## src/rtl/segment_chaser_pwm.sv

```systemverilog
// ---------------------------------------------------------------------------
// segment_chaser_pwm
//
// N-channel LED chaser. A lit position moves along the channels and leaves a
// fading trail. Each channel has its own PWM brightness. The outputs drive
// seven-segment or bar LED arrays directly.
//
// Ports:
//   i_clk          system clock, rising edge
//   i_reset_n      synchronous reset, active low
//   i_speed[2:0]   step period select: (speed+1) * 2^(STEP_DIV_WIDTH-3) clocks
//   i_dir          chase/fill direction, 1 = up (pos+1), 0 = down
//   i_mode[1:0]    00 chase, 01 bounce, 10 fill, 11 hold
//   i_fade_en      1 = fade ticks halve brightness in chase/bounce
//   o_led_out      PWM'd channel drive; inverted when ACTIVE_LOW_OUT = 1
//   o_pos          current lit position
//   o_step_pulse   one-cycle pulse, aligned with each position update
// ---------------------------------------------------------------------------
module segment_chaser_pwm #(
    parameter int NUM_CH         = 8,
    parameter int PWM_BITS       = 5,
    parameter int STEP_DIV_WIDTH = 22,
    parameter int FADE_DIV_WIDTH = 20,
    parameter int ACTIVE_LOW_OUT = 1
) (
    input  logic                      i_clk,
    input  logic                      i_reset_n,
    input  logic [2:0]                i_speed,
    input  logic                      i_dir,
    input  logic [1:0]                i_mode,
    input  logic                      i_fade_en,
    output logic [NUM_CH-1:0]         o_led_out,
    output logic [$clog2(NUM_CH)-1:0] o_pos,
    output logic                      o_step_pulse
);

    localparam int POS_W      = $clog2(NUM_CH);
    localparam int STEP_SHIFT = STEP_DIV_WIDTH - 3;

    localparam logic [PWM_BITS-1:0] BRIGHT_MAX = {PWM_BITS{1'b1}};
    localparam logic [POS_W-1:0]    POS_LAST   = POS_W'(NUM_CH - 1);
    localparam logic [POS_W-1:0]    POS_FIRST  = '0;
    localparam logic                OUT_INV    = (ACTIVE_LOW_OUT != 0);

    typedef enum logic [1:0] {
        MODE_CHASE  = 2'b00,
        MODE_BOUNCE = 2'b01,
        MODE_FILL   = 2'b10,
        MODE_HOLD   = 2'b11
    } mode_e;

    // Registered copies of the control inputs
    logic [2:0]  r_speed;
    logic        r_dir;
    mode_e       r_mode;
    logic        r_fadeEn;

    // Dividers and PWM timebase
    logic [STEP_DIV_WIDTH-1:0] r_stepCnt;
    logic [FADE_DIV_WIDTH-1:0] r_fadeCnt;
    logic [PWM_BITS-1:0]       r_pwmCnt;

    // Chaser state
    logic [POS_W-1:0]    r_pos;
    logic                r_bdir;
    logic                r_stepPulse;
    logic [PWM_BITS-1:0] r_bright [NUM_CH];
    logic [NUM_CH-1:0]   r_ledOut;

    // Combinational helpers
    logic [STEP_DIV_WIDTH:0] w_periodLen;
    logic [STEP_DIV_WIDTH:0] w_stepLimit;
    logic                    w_stepTick;
    logic                    w_fadeTick;
    logic                    w_advance;
    logic                    w_fadeApply;
    logic [POS_W-1:0]        w_nextPos;
    logic                    w_nextBdir;
    logic                    w_wrap;
    logic [PWM_BITS-1:0]     w_brightNext [NUM_CH];
    logic [NUM_CH-1:0]       w_ledOn;

    // The step limit comes from the registered speed every cycle. A tick
    // fires as soon as the count reaches or passes the limit. So lowering the
    // speed mid-period, with the count already beyond the new limit, fires a
    // tick right away instead of waiting for the counter to wrap.
    always_comb begin
        w_periodLen = (STEP_DIV_WIDTH + 1)'({1'b0, r_speed} + 4'd1) << STEP_SHIFT;
        w_stepLimit = w_periodLen - (STEP_DIV_WIDTH + 1)'(1);
        w_stepTick  = ({1'b0, r_stepCnt} >= w_stepLimit);
        w_fadeTick  = (r_fadeCnt == '0);
        w_advance   = w_stepTick && (r_mode != MODE_HOLD);
        w_fadeApply = w_fadeTick && r_fadeEn &&
                      ((r_mode == MODE_CHASE) || (r_mode == MODE_BOUNCE));
    end

    // Next position for the coming step tick. Chase and fill wrap around
    // the ends, and a wrap in fill also restarts the bar. Bounce reflects off
    // each end, so the position after an end is its neighbour.
    always_comb begin
        w_nextPos  = r_pos;
        w_nextBdir = r_bdir;
        w_wrap     = 1'b0;
        case (r_mode)
            MODE_CHASE, MODE_FILL: begin
                if (r_dir) begin
                    if (r_pos == POS_LAST) begin
                        w_nextPos = POS_FIRST;
                        w_wrap    = 1'b1;
                    end else begin
                        w_nextPos = r_pos + POS_W'(1);
                    end
                end else begin
                    if (r_pos == POS_FIRST) begin
                        w_nextPos = POS_LAST;
                        w_wrap    = 1'b1;
                    end else begin
                        w_nextPos = r_pos - POS_W'(1);
                    end
                end
            end
            MODE_BOUNCE: begin
                if (r_bdir) begin
                    if (r_pos == POS_LAST) begin
                        w_nextBdir = 1'b0;
                        w_nextPos  = POS_LAST - POS_W'(1);
                    end else begin
                        w_nextPos = r_pos + POS_W'(1);
                    end
                end else begin
                    if (r_pos == POS_FIRST) begin
                        w_nextBdir = 1'b1;
                        w_nextPos  = POS_FIRST + POS_W'(1);
                    end else begin
                        w_nextPos = r_pos - POS_W'(1);
                    end
                end
            end
            default: begin
                w_nextPos = r_pos;
            end
        endcase
    end

    // Brightness update, lowest to highest priority: fade halves everything,
    // a fill wrap clears the bar, and the newly lit channel is forced to full.
    // This order lets the set win when a fade tick and a step tick land on
    // the same cycle.
    always_comb begin
        for (int i = 0; i < NUM_CH; i++) begin
            w_brightNext[i] = r_bright[i];
            if (w_fadeApply) begin
                w_brightNext[i] = r_bright[i] >> 1;
            end
            if (w_advance && (r_mode == MODE_FILL) && w_wrap) begin
                w_brightNext[i] = '0;
            end
            if (w_advance && (POS_W'(i) == w_nextPos)) begin
                w_brightNext[i] = BRIGHT_MAX;
            end
        end
    end

    // PWM compare. Maximum brightness is on for all but one count of the
    // period, and zero brightness is never on.
    always_comb begin
        for (int i = 0; i < NUM_CH; i++) begin
            w_ledOn[i] = (r_bright[i] > r_pwmCnt);
        end
    end

    // All state lives here. Outside bounce, the bounce direction is held at
    // "up". That way, entering bounce from any other mode starts upward,
    // even when the first step lands in the same cycle as the mode change.
    always_ff @(posedge i_clk) begin
        if (!i_reset_n) begin
            r_speed     <= '0;
            r_dir       <= 1'b0;
            r_mode      <= MODE_CHASE;
            r_fadeEn    <= 1'b0;
            r_stepCnt   <= '0;
            r_fadeCnt   <= '0;
            r_pwmCnt    <= '0;
            r_pos       <= '0;
            r_bdir      <= 1'b1;
            r_stepPulse <= 1'b0;
            r_ledOut    <= {NUM_CH{OUT_INV}};
            for (int i = 0; i < NUM_CH; i++) begin
                r_bright[i] <= '0;
            end
        end else begin
            r_speed  <= i_speed;
            r_dir    <= i_dir;
            r_mode   <= mode_e'(i_mode);
            r_fadeEn <= i_fade_en;

            if (w_stepTick) begin
                r_stepCnt <= '0;
            end else begin
                r_stepCnt <= r_stepCnt + STEP_DIV_WIDTH'(1);
            end
            r_fadeCnt <= r_fadeCnt + FADE_DIV_WIDTH'(1);
            r_pwmCnt  <= r_pwmCnt + PWM_BITS'(1);

            r_stepPulse <= w_advance;
            if (w_advance) begin
                r_pos <= w_nextPos;
            end

            if (r_mode != MODE_BOUNCE) begin
                r_bdir <= 1'b1;
            end else if (w_advance) begin
                r_bdir <= w_nextBdir;
            end

            for (int i = 0; i < NUM_CH; i++) begin
                r_bright[i] <= w_brightNext[i];
            end
            r_ledOut <= w_ledOn ^ {NUM_CH{OUT_INV}};
        end
    end

    assign o_led_out    = r_ledOut;
    assign o_pos        = r_pos;
    assign o_step_pulse = r_stepPulse;

endmodule

```

## config.mk

```make
export PLATFORM = asap7
export DESIGN_NAME = segment_chaser_pwm
export DESIGN_NICKNAME = d
export VERILOG_FILES = /design/src/rtl/segment_chaser_pwm.sv
export SDC_FILE = /design/constraint.sdc
export NUM_CORES = 1
export LEC_CHECK = 0
export ABC_AREA = 0
export ABC_CLOCK_PERIOD_IN_PS = 960
export BUFFER_PORTS_ARGS = -buffer_cell BUFx3_ASAP7_75t_R
export CORE_MARGIN = 1
export CORE_UTILIZATION = 51
export CORNER = WC
export DETAILED_ROUTE_END_ITERATION = 8
export PLACE_DENSITY = 0.72
export REMOVE_ABC_BUFFERS = 1
export SLEW_MARGIN = 20
export SYNTH_ARGS = -nofsm -noshare
export SYNTH_HDL_FRONTEND = slang
export SYNTH_SLANG_ARGS = --single-unit
export TNS_END_PERCENT = 50
```

## constraint.sdc

```tcl
# times in ps, capacitances in fF
create_clock -name i_clk -period 960 [get_ports i_clk]
set_clock_uncertainty 20 [all_clocks]
set_input_delay 144 -clock i_clk [delete_from_list [all_inputs] [get_ports i_clk]]
set_output_delay 144 -clock i_clk [all_outputs]
set_load 0.5 [all_outputs]
```

After elaboration in Yosys (flattened, before gate mapping)
Memories as Yosys holds them, arrays and structs flattened.
Index checks and enable logic that the tools add are counted.
- register bits: 67
- RAM bits: 40
- input bits: 9
- output and inout bits: 12
- logic and storage cells: 119
- memories: 1
- $add $sub $neg: 7
- $lt $le $gt $ge: 9
- eq/ne operators: 12
- multiplexer cells: 47
- bitwise operators: 10
- reduce and logical (&&, ||, !) cells: 22
- memories (name ; depth ; bits a word ; read ports ; clocked after memory_dff ; write ports ; RTL line ; text):
    r_bright ; 8 ; 5 ; 8 ; 0 ; 8 ; 67 ; logic [PWM_BITS-1:0] r_bright [NUM_CH];
- operator list (operator ; count):
    two-way mux 5 bit ; 32
    > comparator 5 bit ; 8
    greater-or-equal comparator 22 x 23 -> 1 bit ; 1
    subtractor 23 x 1 -> 23 bit (second input constant) ; 1
    adder 22 x 1 -> 22 bit (second input constant) ; 1
    adder 20 x 1 -> 20 bit (second input constant) ; 1
    logical NOT 20 bit ; 1
    two-way mux 3 bit ; 6
    logical AND 1 bit ; 13
    == test 3 bit (first input constant) ; 4
    two-way mux 1 bit ; 8
    NOT 8 bit ; 1
    OR 1 bit ; 8
    == test 2 x 3 -> 1 bit (first input constant) ; 2
    logical NOT 3 bit ; 2
    one-hot mux 3 bit (2 select lines) ; 1
    OR reduction 2 bit ; 3
    adder 5 x 1 -> 5 bit (second input constant) ; 1
    adder 3 x 1 -> 4 bit (second input constant) ; 1
    adder 3 x 1 -> 3 bit (second input constant) ; 1
    == test 1 x 3 -> 1 bit (first input constant) ; 1
    == test 3 bit (second input constant) ; 1
    subtractor 3 x 1 -> 3 bit (second input constant) ; 1
    == test 2 x 1 -> 1 bit (second input constant) ; 1
    7 further kinds ; 7

Depth between registers and ports, before layout
Gate-level depths: netlist of run 1.
- depth after elaboration: 9
- gate-level depth with buffers: 9
- depth with buffers taken out: 6

Worst setup path after synthesis of run 1
OpenSTA, ideal clock, no wires.
- path type: flip-flop to flip-flop
- from: register r_stepCnt[0]
- to: register r_stepCnt[18]
- setup time: 26.8 ps
- arrival: 518.3 ps
- required time: 913.2 ps
- setup slack: 394.9 ps
- stages on the path, launching flop included: 8
- path buffers: 1
- clock period less this slack: 565.1 ps
- path through: DFFHQNx1 OR5x2 OR5x2 OR4x1 OR4x1 NAND2x1 OA211x2 BUFx6f
- word-level cells in the longest chain between the ends: 2
- elaborated cells on any way between the ends: 3
- those cells by class: 1 x add/sub; 1 x order compare; 1 x reduce/logical
- RTL lines (item ; RTL line ; text):
    start, declared ; 59 ; logic [STEP_DIV_WIDTH-1:0] r_stepCnt;
    start signal, assigned ; 200 ; r_stepCnt <= r_stepCnt + STEP_DIV_WIDTH'(1);
    greater-or-equal comparator 22 x 23 -> 1 bit ; 90 ; w_stepTick = ({1'b0, r_stepCnt} >= w_stepLimit);
    OR reduction 2 bit (no source line) ; - ;
Several ways; a longest one is shown, not always the timed one.
A chain may end at the register's enable or synchronous reset.

==> impl_metrics.json, run 1 <==
{
  "area_delta_synth_final_pct": 6.190,
  "drive_gt1_share_pct": 35.99,
  "power.leakage_uw": 1.024,
  "cts.sinks": 107,
  "root_buffer": "BUFx4",
  "synth_cell_types": 39,
  "dp_hpwl_um": 800.3,
  "diodes": 0,
  "cp-start-kind": "flop",
  "syn_avg_cell_area_um2": 0.1386,
  "fmax_mhz": 1476,
  "grt_max_degree": 33,
  "avgRoutedWirePerCell_um": 1.774,
  "via_count": 4501,
  "rsz0062_at_grt": "false",
  "die_x_um": 14.08,
  "drt-vias-per-instance": 7.022,
  "ctsHtreeMaxLevel": 3,
  "synth_area_um2": 74.43,
  "initial_core_util_pct": 52.03,
  "die_y_um": 14.08,
  "yosysSeqAreaShare_pct": 41.92,
  "drc": 0,
  "status": "completed",
  "tightestPinTransition_ps": 212.9,
  "pre_cts_slack_ps": 286.6,
  "netlist_instances": 537,
  "cts_setup_buffers": 0,
  "cts_buffer_depth": 2,
  "synth_area_leader_cell": "DFFHQNx1",
  "cts_hold_buf": 0,
  "wirelength_m2_um": 493,
  "die-area_um2": 198.2,
  "core_um2": 143.1,
  "setup_tns_ps": 0,
  "ir_drop_uv": 956.0,
  "clock_latency_ps": 97,
  "port_buffers": 20,
  "synth_top_area_share_pct": 41.92,
  "hold_path_class": "input pin to flop",
  "wirelength_um": 1137,
  "cts_resized": 0,
  "crit_fanout": 14,
  "cts_tree": "done",
  "p_per_area_nw_per_um2": 2294,
  "hold_viol_final": 0,
  "grt_overflow": 0,
  "gp_congestion": 0.5372,
  "wl_m3_um": 560,
  "dr.pass1.iters": 4,
  "period_needed_ps": 677.4,
  "cts_buffers": 9,
  "grt_pass1_wl_um": 1931,
  "path_clk_slew_ps": 43,
  "ant_nets": 0,
  "yosys_register_bits": 107,
  "fp-row-count": 44,
  "grt_pass1_vias": 4250,
  "cp.required_ps": 1017,
  "crit_type": "flop to flop",
  "grt_util_all_layers_pct": 7.432,
  "slew_violations": 0,
  "setup_viol": 0,
  "yosys_warnings": 1,
  "endpoint_kind": "flop",
  "route.m4.wl_um": 61,
  "period_share_pct": 70.56,
  "maxCapViolCount": 0,
  "setup_ws_ps": 282.6,
  "drt_iter0_drc": 173,
  "arrival_ps": 734,
  "finalNetCount": 557,
  "synthTopCellsByArea": "DFFHQNx1 42%, NAND2x1 6.6%, AO221x2 5.2%",
  "ios": 21,
  "relSlewSlack_pct": 33.46
}
==> logic make-up after synthesis <==
group / Yosys count / share of synthesized area, %
buf+inv: 84 / 6.249
compound gates: 97 / 16.63
flops: 107 / 41.92
xor+xnor: 16 / 3.448
simple gates: 219 / 29.29
fa+ha+maj: 14 / 2.468
==> sequential cells by signal, indices dropped and copies added, names as in the netlist <==
signal,cells
r_bright,40
r_stepCnt,22
r_fadeCnt,20
o_led_out,8
r_pwmCnt,5
o_pos,3
r_speed,3
r_mode,2
o_step_pulse,1
r_bdir,1
r_dir,1
r_fadeEn,1
==> cells in the final DEF (no fill, tap or decap), drive strengths merged, types with 7 or more instances in the layout <==
cell      n
OA211     7
AO221    31
MAJ      14
INV      60
AND4     11
XOR2     11
NOR2     10
AND5     11
DFFHQN  107
OR2      18
BUF      40
AND3     38
OAI21     9
OA21     12
NAND2    56
OR4      10
AND2     39
AO21     21
OR3      17
==> power by group <==
group	internal, µW	total [µW]	switching, µW
Clock	27.1	59.8	32.6
Sequential	105	108	2.19
Combinational	6.61	13.9	6.59
==> metrics by stage <==
stage / std cells / area, µm² / util (%) / hold slack (ps) / power (µW)
3_5_place_dp: 622 / 76.87 / 53.73 / 78.36 / 126.0
3_3_place_gp: 622 / 76.87 / 53.73 / 76.79 / 125.8
6_report: 641 / 79.04 / 55.25 / 48.69 / 181.3
5_1_grt: 641 / 79.04 / 55.25 / 39.12 / 186.0
2_1_floorplan: 511 / 72.33 / - / 73.89 / 122.7
4_1_cts: 638 / 78.78 / 55.07 / 44.51 / 182.2
==> routing by layer <==
metal	vias to the layer above	part of all wire [%]	track usage [%]
M4	20	5.4	1.922
M2	2439	43	17.41
M5	2	1.8	2.175
M3	148	49	14.72
M7	-	0	0
M6	0	0	0
M1	1892	-	-
==> cells in the mapped netlist, drive strengths merged <==
cell and instances:
NAND2 56, XOR2 11, AOI22 2, NOR3 2, AO211 2, OA211 7, AND4 11, BUF 26
AO221 31, AO22 5, MAJ 14, AND3 38, OR4 10, AND5 11, DFFHQN 107, AOI21 6
AO21 21, OR2 18, OA22 1, NOR2 10, OR5 4, AO222 1, XNOR2 5, NAND3 3
OR3 17, INV 58, OAI21 9, OA21 12, AND2 39
==> cell type report <==
type,count,area (µm²)
Clock buffer,14,1.764
Clock inverter,2,0.1458
Fill cell,706,64.02
Inverter,58,2.552
Multi-Input combinational cell,346,38.58
Sequential cell,107,31.20
Tap cell,88,2.566
Timing Repair Buffer,26,2.231
==> critical path, cell delays in order (launching register included) <==
cell and delay, ps:
DFFHQNx1 109, OR5x2 99, OR3x1 82, OR3x1 68
AOI22x1 93, BUFx2 80, AND5x2 72, AO21x2 31
==> path summary, 6_finish.rpt <==
path                           startpoint                      endpoint  slack [ps]  depth (start not counted)
setup / recovery  r_stepCnt[0]$_SDFF_PP0_  r_bright[0][19]$_SDFFE_PN0P_         283                          7
setup reg to reg  r_stepCnt[0]$_SDFF_PP0_  r_bright[0][19]$_SDFFE_PN0P_         283                          7
hold reg to reg   r_stepCnt[9]$_SDFF_PP0_       r_stepCnt[9]$_SDFF_PP0_          79                          2
hold / removal                      i_dir              r_dir$_SDFF_PN0_          49                          2
(Power assumes the default switching activity.)
==> run 2, diff against run 1 <==
ABC_CLOCK_PERIOD_IN_PS = 690   (was 960)
clock period = 690 ps   (was 960 ps; I/O delays follow)
==> run 2 against run 1 <==
Combinational power increased by 42%. Power increased by 47%. Global-route usage increased by 0.084 points. Largest cell class unchanged. Non-clock buffer count increased by 7. Critical endpoint is now r_bright[1][2]$_SDFFE_PN0P_.
==> impl_metrics.json, run 2 (synthesis results as in run 1) <==
{
  "hold_viol_final": 0,
  "crit_fanout": 20,
  "clock_latency_ps": 100,
  "ant_nets": 0,
  "grt_overflow": 0,
  "rsz0062_at_grt": "false",
  "switching_share_pct": 22.36,
  "dr.pass1.iters": 4,
  "largest_register_ffs": 40,
  "cts_buffers": 9,
  "multiInputGateArea_um2": 38.58,
  "slew_violations": 0,
  "drt_iter0_drc": 150,
  "initial_core_util_pct": 52.03,
  "layout_common_cells": "107 x DFFHQNx1, 57 x INVx1, 56 x NAND2x1",
  "core_um2": 143.1,
  "grt_util_all_layers_pct": 7.517,
  "die-area_um2": 198.2,
  "busiest_layer": "M2",
  "via_count": 4587,
  "drc": 0,
  "arrival_ps": 671,
  "p_per_area_nw_per_um2": 3326,
  "period_share_pct": 88.94,
  "path_clk_slew_ps": 43,
  "relSlewSlack_pct": 31.58,
  "r2r_cells": 7,
  "drt-vias-per-instance": 7.079,
  "internal_power_uw": 205.6,
  "grt_pass1_vias": 4248,
  "comb_power_share_pct": 7.4,
  "dp_hpwl_um": 806.7,
  "top_register": "r_bright",
  "p_clk_share_pct": 36.4,
  "period_needed_ps": 613.7,
  "hold_path_class": "input pin to flop",
  "final_common_cell": "DFFHQNx1",
  "die_y_um": 14.08,
  "root_buffer": "BUFx4",
  "avgRoutedWirePerCell_um": 1.795,
  "cp-start-kind": "flop",
  "cts_setup_buffers": 0,
  "die_x_um": 14.08,
  "hold_depth": 3,
  "drive_gt1_share_pct": 36.79,
  "status": "completed",
  "ctsHtreeMaxLevel": 3,
  "use_m2_pct": 17.20,
  "fmax_mhz": 1630,
  "crit_type": "flop to flop",
  "maxCapViolCount": 0,
  "seqCellArea_um2": 31.20,
  "finish.cell_count_without_fillers": 648,
  "cts_buffer_depth": 2,
  "power.leakage_uw": 1.043,
  "port_buffers": 20,
  "reg2reg_to": "r_bright[1][2]$_SDFFE_PN0P_",
  "setup_viol": 0,
  "min_from": "i_fade_en",
  "power_frac_seq_pct": 56.2,
  "ir_drop_uv": 1197,
  "grt_max_degree": 34,
  "grt_use_m3_pct": 14.63,
  "cts.sinks": 107,
  "holdPathEnd": "r_fadeEn$_SDFF_PN0_",
  "wirelength_um": 1163,
  "numPlacedInstances": 623,
  "diodes": 0,
  "cp.required_ps": 748,
  "r2r_slack_ps": 76,
  "switchingPower_uw": 59.51,
  "fillers": 693,
  "area_delta_synth_final_pct": 7.522,
  "gp_congestion": 0.5354,
  "cts_tree": "done",
  "endpoint_kind": "flop",
  "reg_top3": "r_bright (40), r_stepCnt (22), r_fadeCnt (20)",
  "grt_pass1_wl_um": 1925,
  "setup_tns_ps": 0,
  "ios": 21,
  "use_m4_pct": 3.035,
  "r2r_start": "r_stepCnt[0]$_SDFF_PP0_",
  "tightestPinTransition_ps": 218.9,
  "finalNetCount": 564,
  "fp-row-count": 44
}
## run 2: changes by cell type in the layout (fill, tap and decap cells not counted)
cell,change
BUFx2,+7
BUFx10,-2
BUFx24,+2
BUFx3,-1
INVx5,+1
## run 2: worst max-delay path by stage
| stage | to | start | slack [ps] | cells after the start |
|---|---|---|---|---|
| 2_1_floorplan | r_bright[0][0]$_SDFFE_PN0P_ | r_stepCnt[0]$_SDFF_PP0_ | 71 | 6 |
| 3_3_place_gp | r_bright[1][0]$_SDFFE_PN0P_ | r_stepCnt[0]$_SDFF_PP0_ | 95 | 7 |
| 3_5_place_dp | r_bright[0][3]$_SDFFE_PN0P_ | r_stepCnt[0]$_SDFF_PP0_ | 86 | 7 |
| 4_1_cts | r_bright[0][3]$_SDFFE_PN0P_ | r_stepCnt[0]$_SDFF_PP0_ | 78 | 7 |
| 5_1_grt | r_bright[0][3]$_SDFFE_PN0P_ | r_stepCnt[0]$_SDFF_PP0_ | 59 | 7 |
| 6_report | r_bright[1][2]$_SDFFE_PN0P_ | r_stepCnt[0]$_SDFF_PP0_ | 76 | 7 |
## run 2: area by class of cell
type,instances,area share (%)
Tap cell,88,3.206
Timing Repair Buffer,33,3.461
Sequential cell,107,38.99
Clock buffer,13,2.642
Inverter,58,3.188
Clock inverter,3,0.3097
Multi-Input combinational cell,346,48.21
## run 2: critical path, cell delays in order, from the launching register on
cell	delay, ps
DFFHQNx1	109
OR5x2	100
OR3x1	83
OR3x1	70
AOI22x1	26
BUFx3	67
AND5x2	77
AO221x2	37
## run 2: metal layers
| metal | share of wire (%) | wire length, µm | up-vias |
|---|---|---|---|
| M4 | 5.9 | 69 | 13 |
| M2 | 44 | 509 | 2541 |
| M3 | 49 | 566 | 127 |
| M6 | 0 | 0 | 0 |
| M1 | - | - | 1906 |
| M7 | 0 | 0 | - |
| M5 | 1.5 | 18 | 0 |
## run 2: power groups by stage
stage / Sequential [µW] / Combinational, µW / Clock, µW
floorplan: 156 / 14.8 / 0
global placement: 156 / 18.9 / 0
detailed placement: 156 / 19.1 / 0
CTS: 150 / 19.1 / 98.1
global route: 150 / 20.7 / 102
finish: 150 / 19.7 / 96.8
## run 2: what timing repair did
action / in CTS / in global routing
gates resized for setup: 0 / 0
hold buffers: 0 / 7
hold endpoints to repair: 0 / 7
## run 2: per-stage QoR
step	setup WS, ps	area (µm²)	utilization, %	hold slack (ps)	total power, µW
2_1_floorplan	70.91	72.33	-	73.89	170.3
3_3_place_gp	95.43	76.95	53.79	77.74	174.8
3_5_place_dp	85.82	76.95	53.79	77.36	175.1
4_1_cts	77.75	79.32	55.44	1.562	266.9
5_1_grt	59.49	80.03	55.94	22.80	273.0
6_report	76.33	80.03	55.94	33.07	266.2
==> run 3, diff against run 2 <==
CELL_PAD_IN_SITES_DETAIL_PLACEMENT = 1   (was default)
CELL_PAD_IN_SITES_GLOBAL_PLACEMENT = 1   (was default)
CORE_ASPECT_RATIO = 0.7   (was default)
CORE_UTILIZATION = 50   (was 51)
PLACE_DENSITY = 0.83   (was 0.72)
==> run 3 against run 2 <==
Via count increased by 4.2%. Clock power decreased by 4.3%. Sequential share of layout area grew 0.15 points. Sequential power about the same. Cell count decreased by 2.2%. Cell area is 0.38% lower.
==> impl_metrics.json, run 3 (synthesis results as in run 1) <==
{
  "ant_nets": 0,
  "core_um2": 145.1,
  "die_y_um": 12.21,
  "port_buffers": 20,
  "critPathSlowestCell": "DFFHQNx1",
  "use_m4_pct": 2.711,
  "cts.sinks": 107,
  "wl_m3_um": 648,
  "tightestPinTransition_ps": 220.1,
  "crit_fanout": 20,
  "drt-vias-per-instance": 7.538,
  "status": "completed",
  "cts_buffers": 9,
  "use_m2_pct": 19.22,
  "crit_type": "flop to flop",
  "cp.required_ps": 749,
  "r2r_slack_ps": 66,
  "finish.cell_count_without_fillers": 634,
  "cts_buffer_depth": 2,
  "arrival_ps": 683,
  "relSlewSlack_pct": 31.23,
  "fp-row-count": 37,
  "dr.pass1.iters": 4,
  "p_per_area_nw_per_um2": 3293,
  "reg2reg_to": "r_bright[1][17]$_SDFFE_PN0P_",
  "fmax_mhz": 1602,
  "crit_top_cell": "OR3x1",
  "final_core_util_pct": 54.94,
  "cp-start-kind": "flop",
  "die-area_um2": 202.4,
  "ctsHtreeMaxLevel": 3,
  "crit_start": "r_stepCnt[0]$_SDFF_PP0_",
  "avgRoutedWirePerCell_um": 2.114,
  "wirelength_m2_um": 595,
  "via_count": 4779,
  "gp_congestion": 0.5349,
  "cp.depth": 7,
  "diodes": 0,
  "numPlacedInstances": 609,
  "grt_max_degree": 30,
  "layout_common_cells": "107 x DFFHQNx1, 57 x INVx1, 56 x NAND2x1",
  "hold_viol_final": 0,
  "wirelength_um": 1340,
  "route.m4.wl_um": 80,
  "initial_core_util_pct": 51.29,
  "path_clk_slew_ps": 48,
  "ios": 21,
  "crit_end": "r_bright[1][17]$_SDFFE_PN0P_",
  "clock_latency_ps": 103,
  "critical-path-top-delay-family": "simple AND/OR/NAND/NOR gates",
  "power.leakage_uw": 1.042,
  "grt_use_m3_pct": 16.58,
  "path_cells": "OR5x2 -> OR3x1 -> OR3x1 -> AOI22x1 -> BUFx3 -> AND5x2 -> AO221x2",
  "ir_drop_uv": 1267,
  "final_common_cell": "DFFHQNx1",
  "slew_violations": 0,
  "hold_path_class": "input pin to flop",
  "r2r_cells": 7,
  "cts_tree": "done",
  "cts_setup_buffers": 0,
  "endpoint_kind": "flop",
  "setup_viol": 0,
  "grt_pass1_wl_um": 2191,
  "area_delta_synth_final_pct": 7.110,
  "r2r_start": "r_stepCnt[0]$_SDFF_PP0_",
  "die_x_um": 16.58,
  "period_share_pct": 90.46,
  "reg_top3": "r_bright (40), r_stepCnt (22), r_fadeCnt (20)",
  "busiest_layer": "M2",
  "slowest_delay_ps": 112,
  "drc": 0,
  "grt_overflow": 0,
  "drive_gt1_share_pct": 36.79,
  "dp_hpwl_um": 918.7,
  "setup_tns_ps": 0,
  "critPathBufInv": 1,
  "root_buffer": "BUFx4",
  "rsz0062_at_grt": "false",
  "grt_pass1_vias": 4595,
  "grt_util_all_layers_pct": 8.260,
  "period_needed_ps": 624.2,
  "cts_resized": 0,
  "largest_register_ffs": 40,
  "finalNetCount": 564,
  "drt_iter0_drc": 102,
  "maxCapViolCount": 0,
  "top_register": "r_bright"
}
## run 3: cell types whose count changed in the layout (fill, tap and decap cells not counted)
cell and delta:
INVx3 -1, BUFx6f +1, BUFx10 +1, CKINVDCx6p67 +1
BUFx3 -1, BUFx24 -1, INVx6 +1, BUFx4f -1
## run 3: cell type report
| cell class | count | area, µm² |
|---|---|---|
| fill | 964 | 65.39 |
| inverter | 58 | 2.552 |
| clock buffer | 12 | 1.764 |
| timing repair buffer | 33 | 2.829 |
| clock inverter | 4 | 0.6415 |
| tap | 74 | 2.158 |
| multi-input combinational | 346 | 38.58 |
| sequential | 107 | 31.20 |
## run 3: worst min-delay path by stage
stage | start | endpoint | slack, ps | cells after the start
floorplan | r_stepCnt[4]$_SDFF_PP0_ | r_stepCnt[4]$_SDFF_PP0_ | 74 | 2
global placement | r_stepCnt[9]$_SDFF_PP0_ | r_stepCnt[9]$_SDFF_PP0_ | 77 | 2
detailed placement | r_stepCnt[4]$_SDFF_PP0_ | r_stepCnt[4]$_SDFF_PP0_ | 78 | 2
CTS | i_speed[0] | r_speed[0]$_SDFF_PN0_ | 0.08 | 2
global route | i_mode[1] | r_mode[1]$_SDFF_PN0_ | 21 | 3
finish | i_mode[1] | r_mode[1]$_SDFF_PN0_ | 28 | 3
## run 3: worst register-to-register path, stage delays in order, from the launching register on
cell      delay, ps
DFFHQNx1        112
OR5x2           102
OR3x1            84
OR3x1            70
AOI22x1          27
BUFx3            67
AND5x2           82
AO221x2          39
## run 3: what timing repair did
item,in CTS,in global routing
hold endpoints to repair,3,4
setup endpoints to repair,0,0
hold buffers,3,4
## run 3: where the power goes
group	switching, µW	internal (µW)	leakage (µW)
Sequential	3.16	146	0.281
Clock	49.9	42.7	0.0406
Combinational	9.80	9.63	0.720
## run 3: metrics by stage
stage | setup slack [ps] | power [µW] | hold slack [ps] | area (µm²)
after detailed placement | 79.10 | 175.5 | 77.93 | 76.55
after floorplan | 70.91 | 170.3 | 73.89 | 72.33
final | 65.80 | 262.5 | 28.26 | 79.72
after global placement | 90.70 | 175.0 | 77.42 | 76.55
after global routing | 46.26 | 269.0 | 20.90 | 79.72
after CTS | 68.62 | 263.4 | 0.08474 | 79.17
## run 3: per-layer routing
metal | share of wire (%) | vias up
M1 | - | 1906
M2 | 44 | 2692
M3 | 48 | 162
M4 | 6.0 | 19
M5 | 1.2 | 0
M6 | 0 | 0
M7 | 0 | -
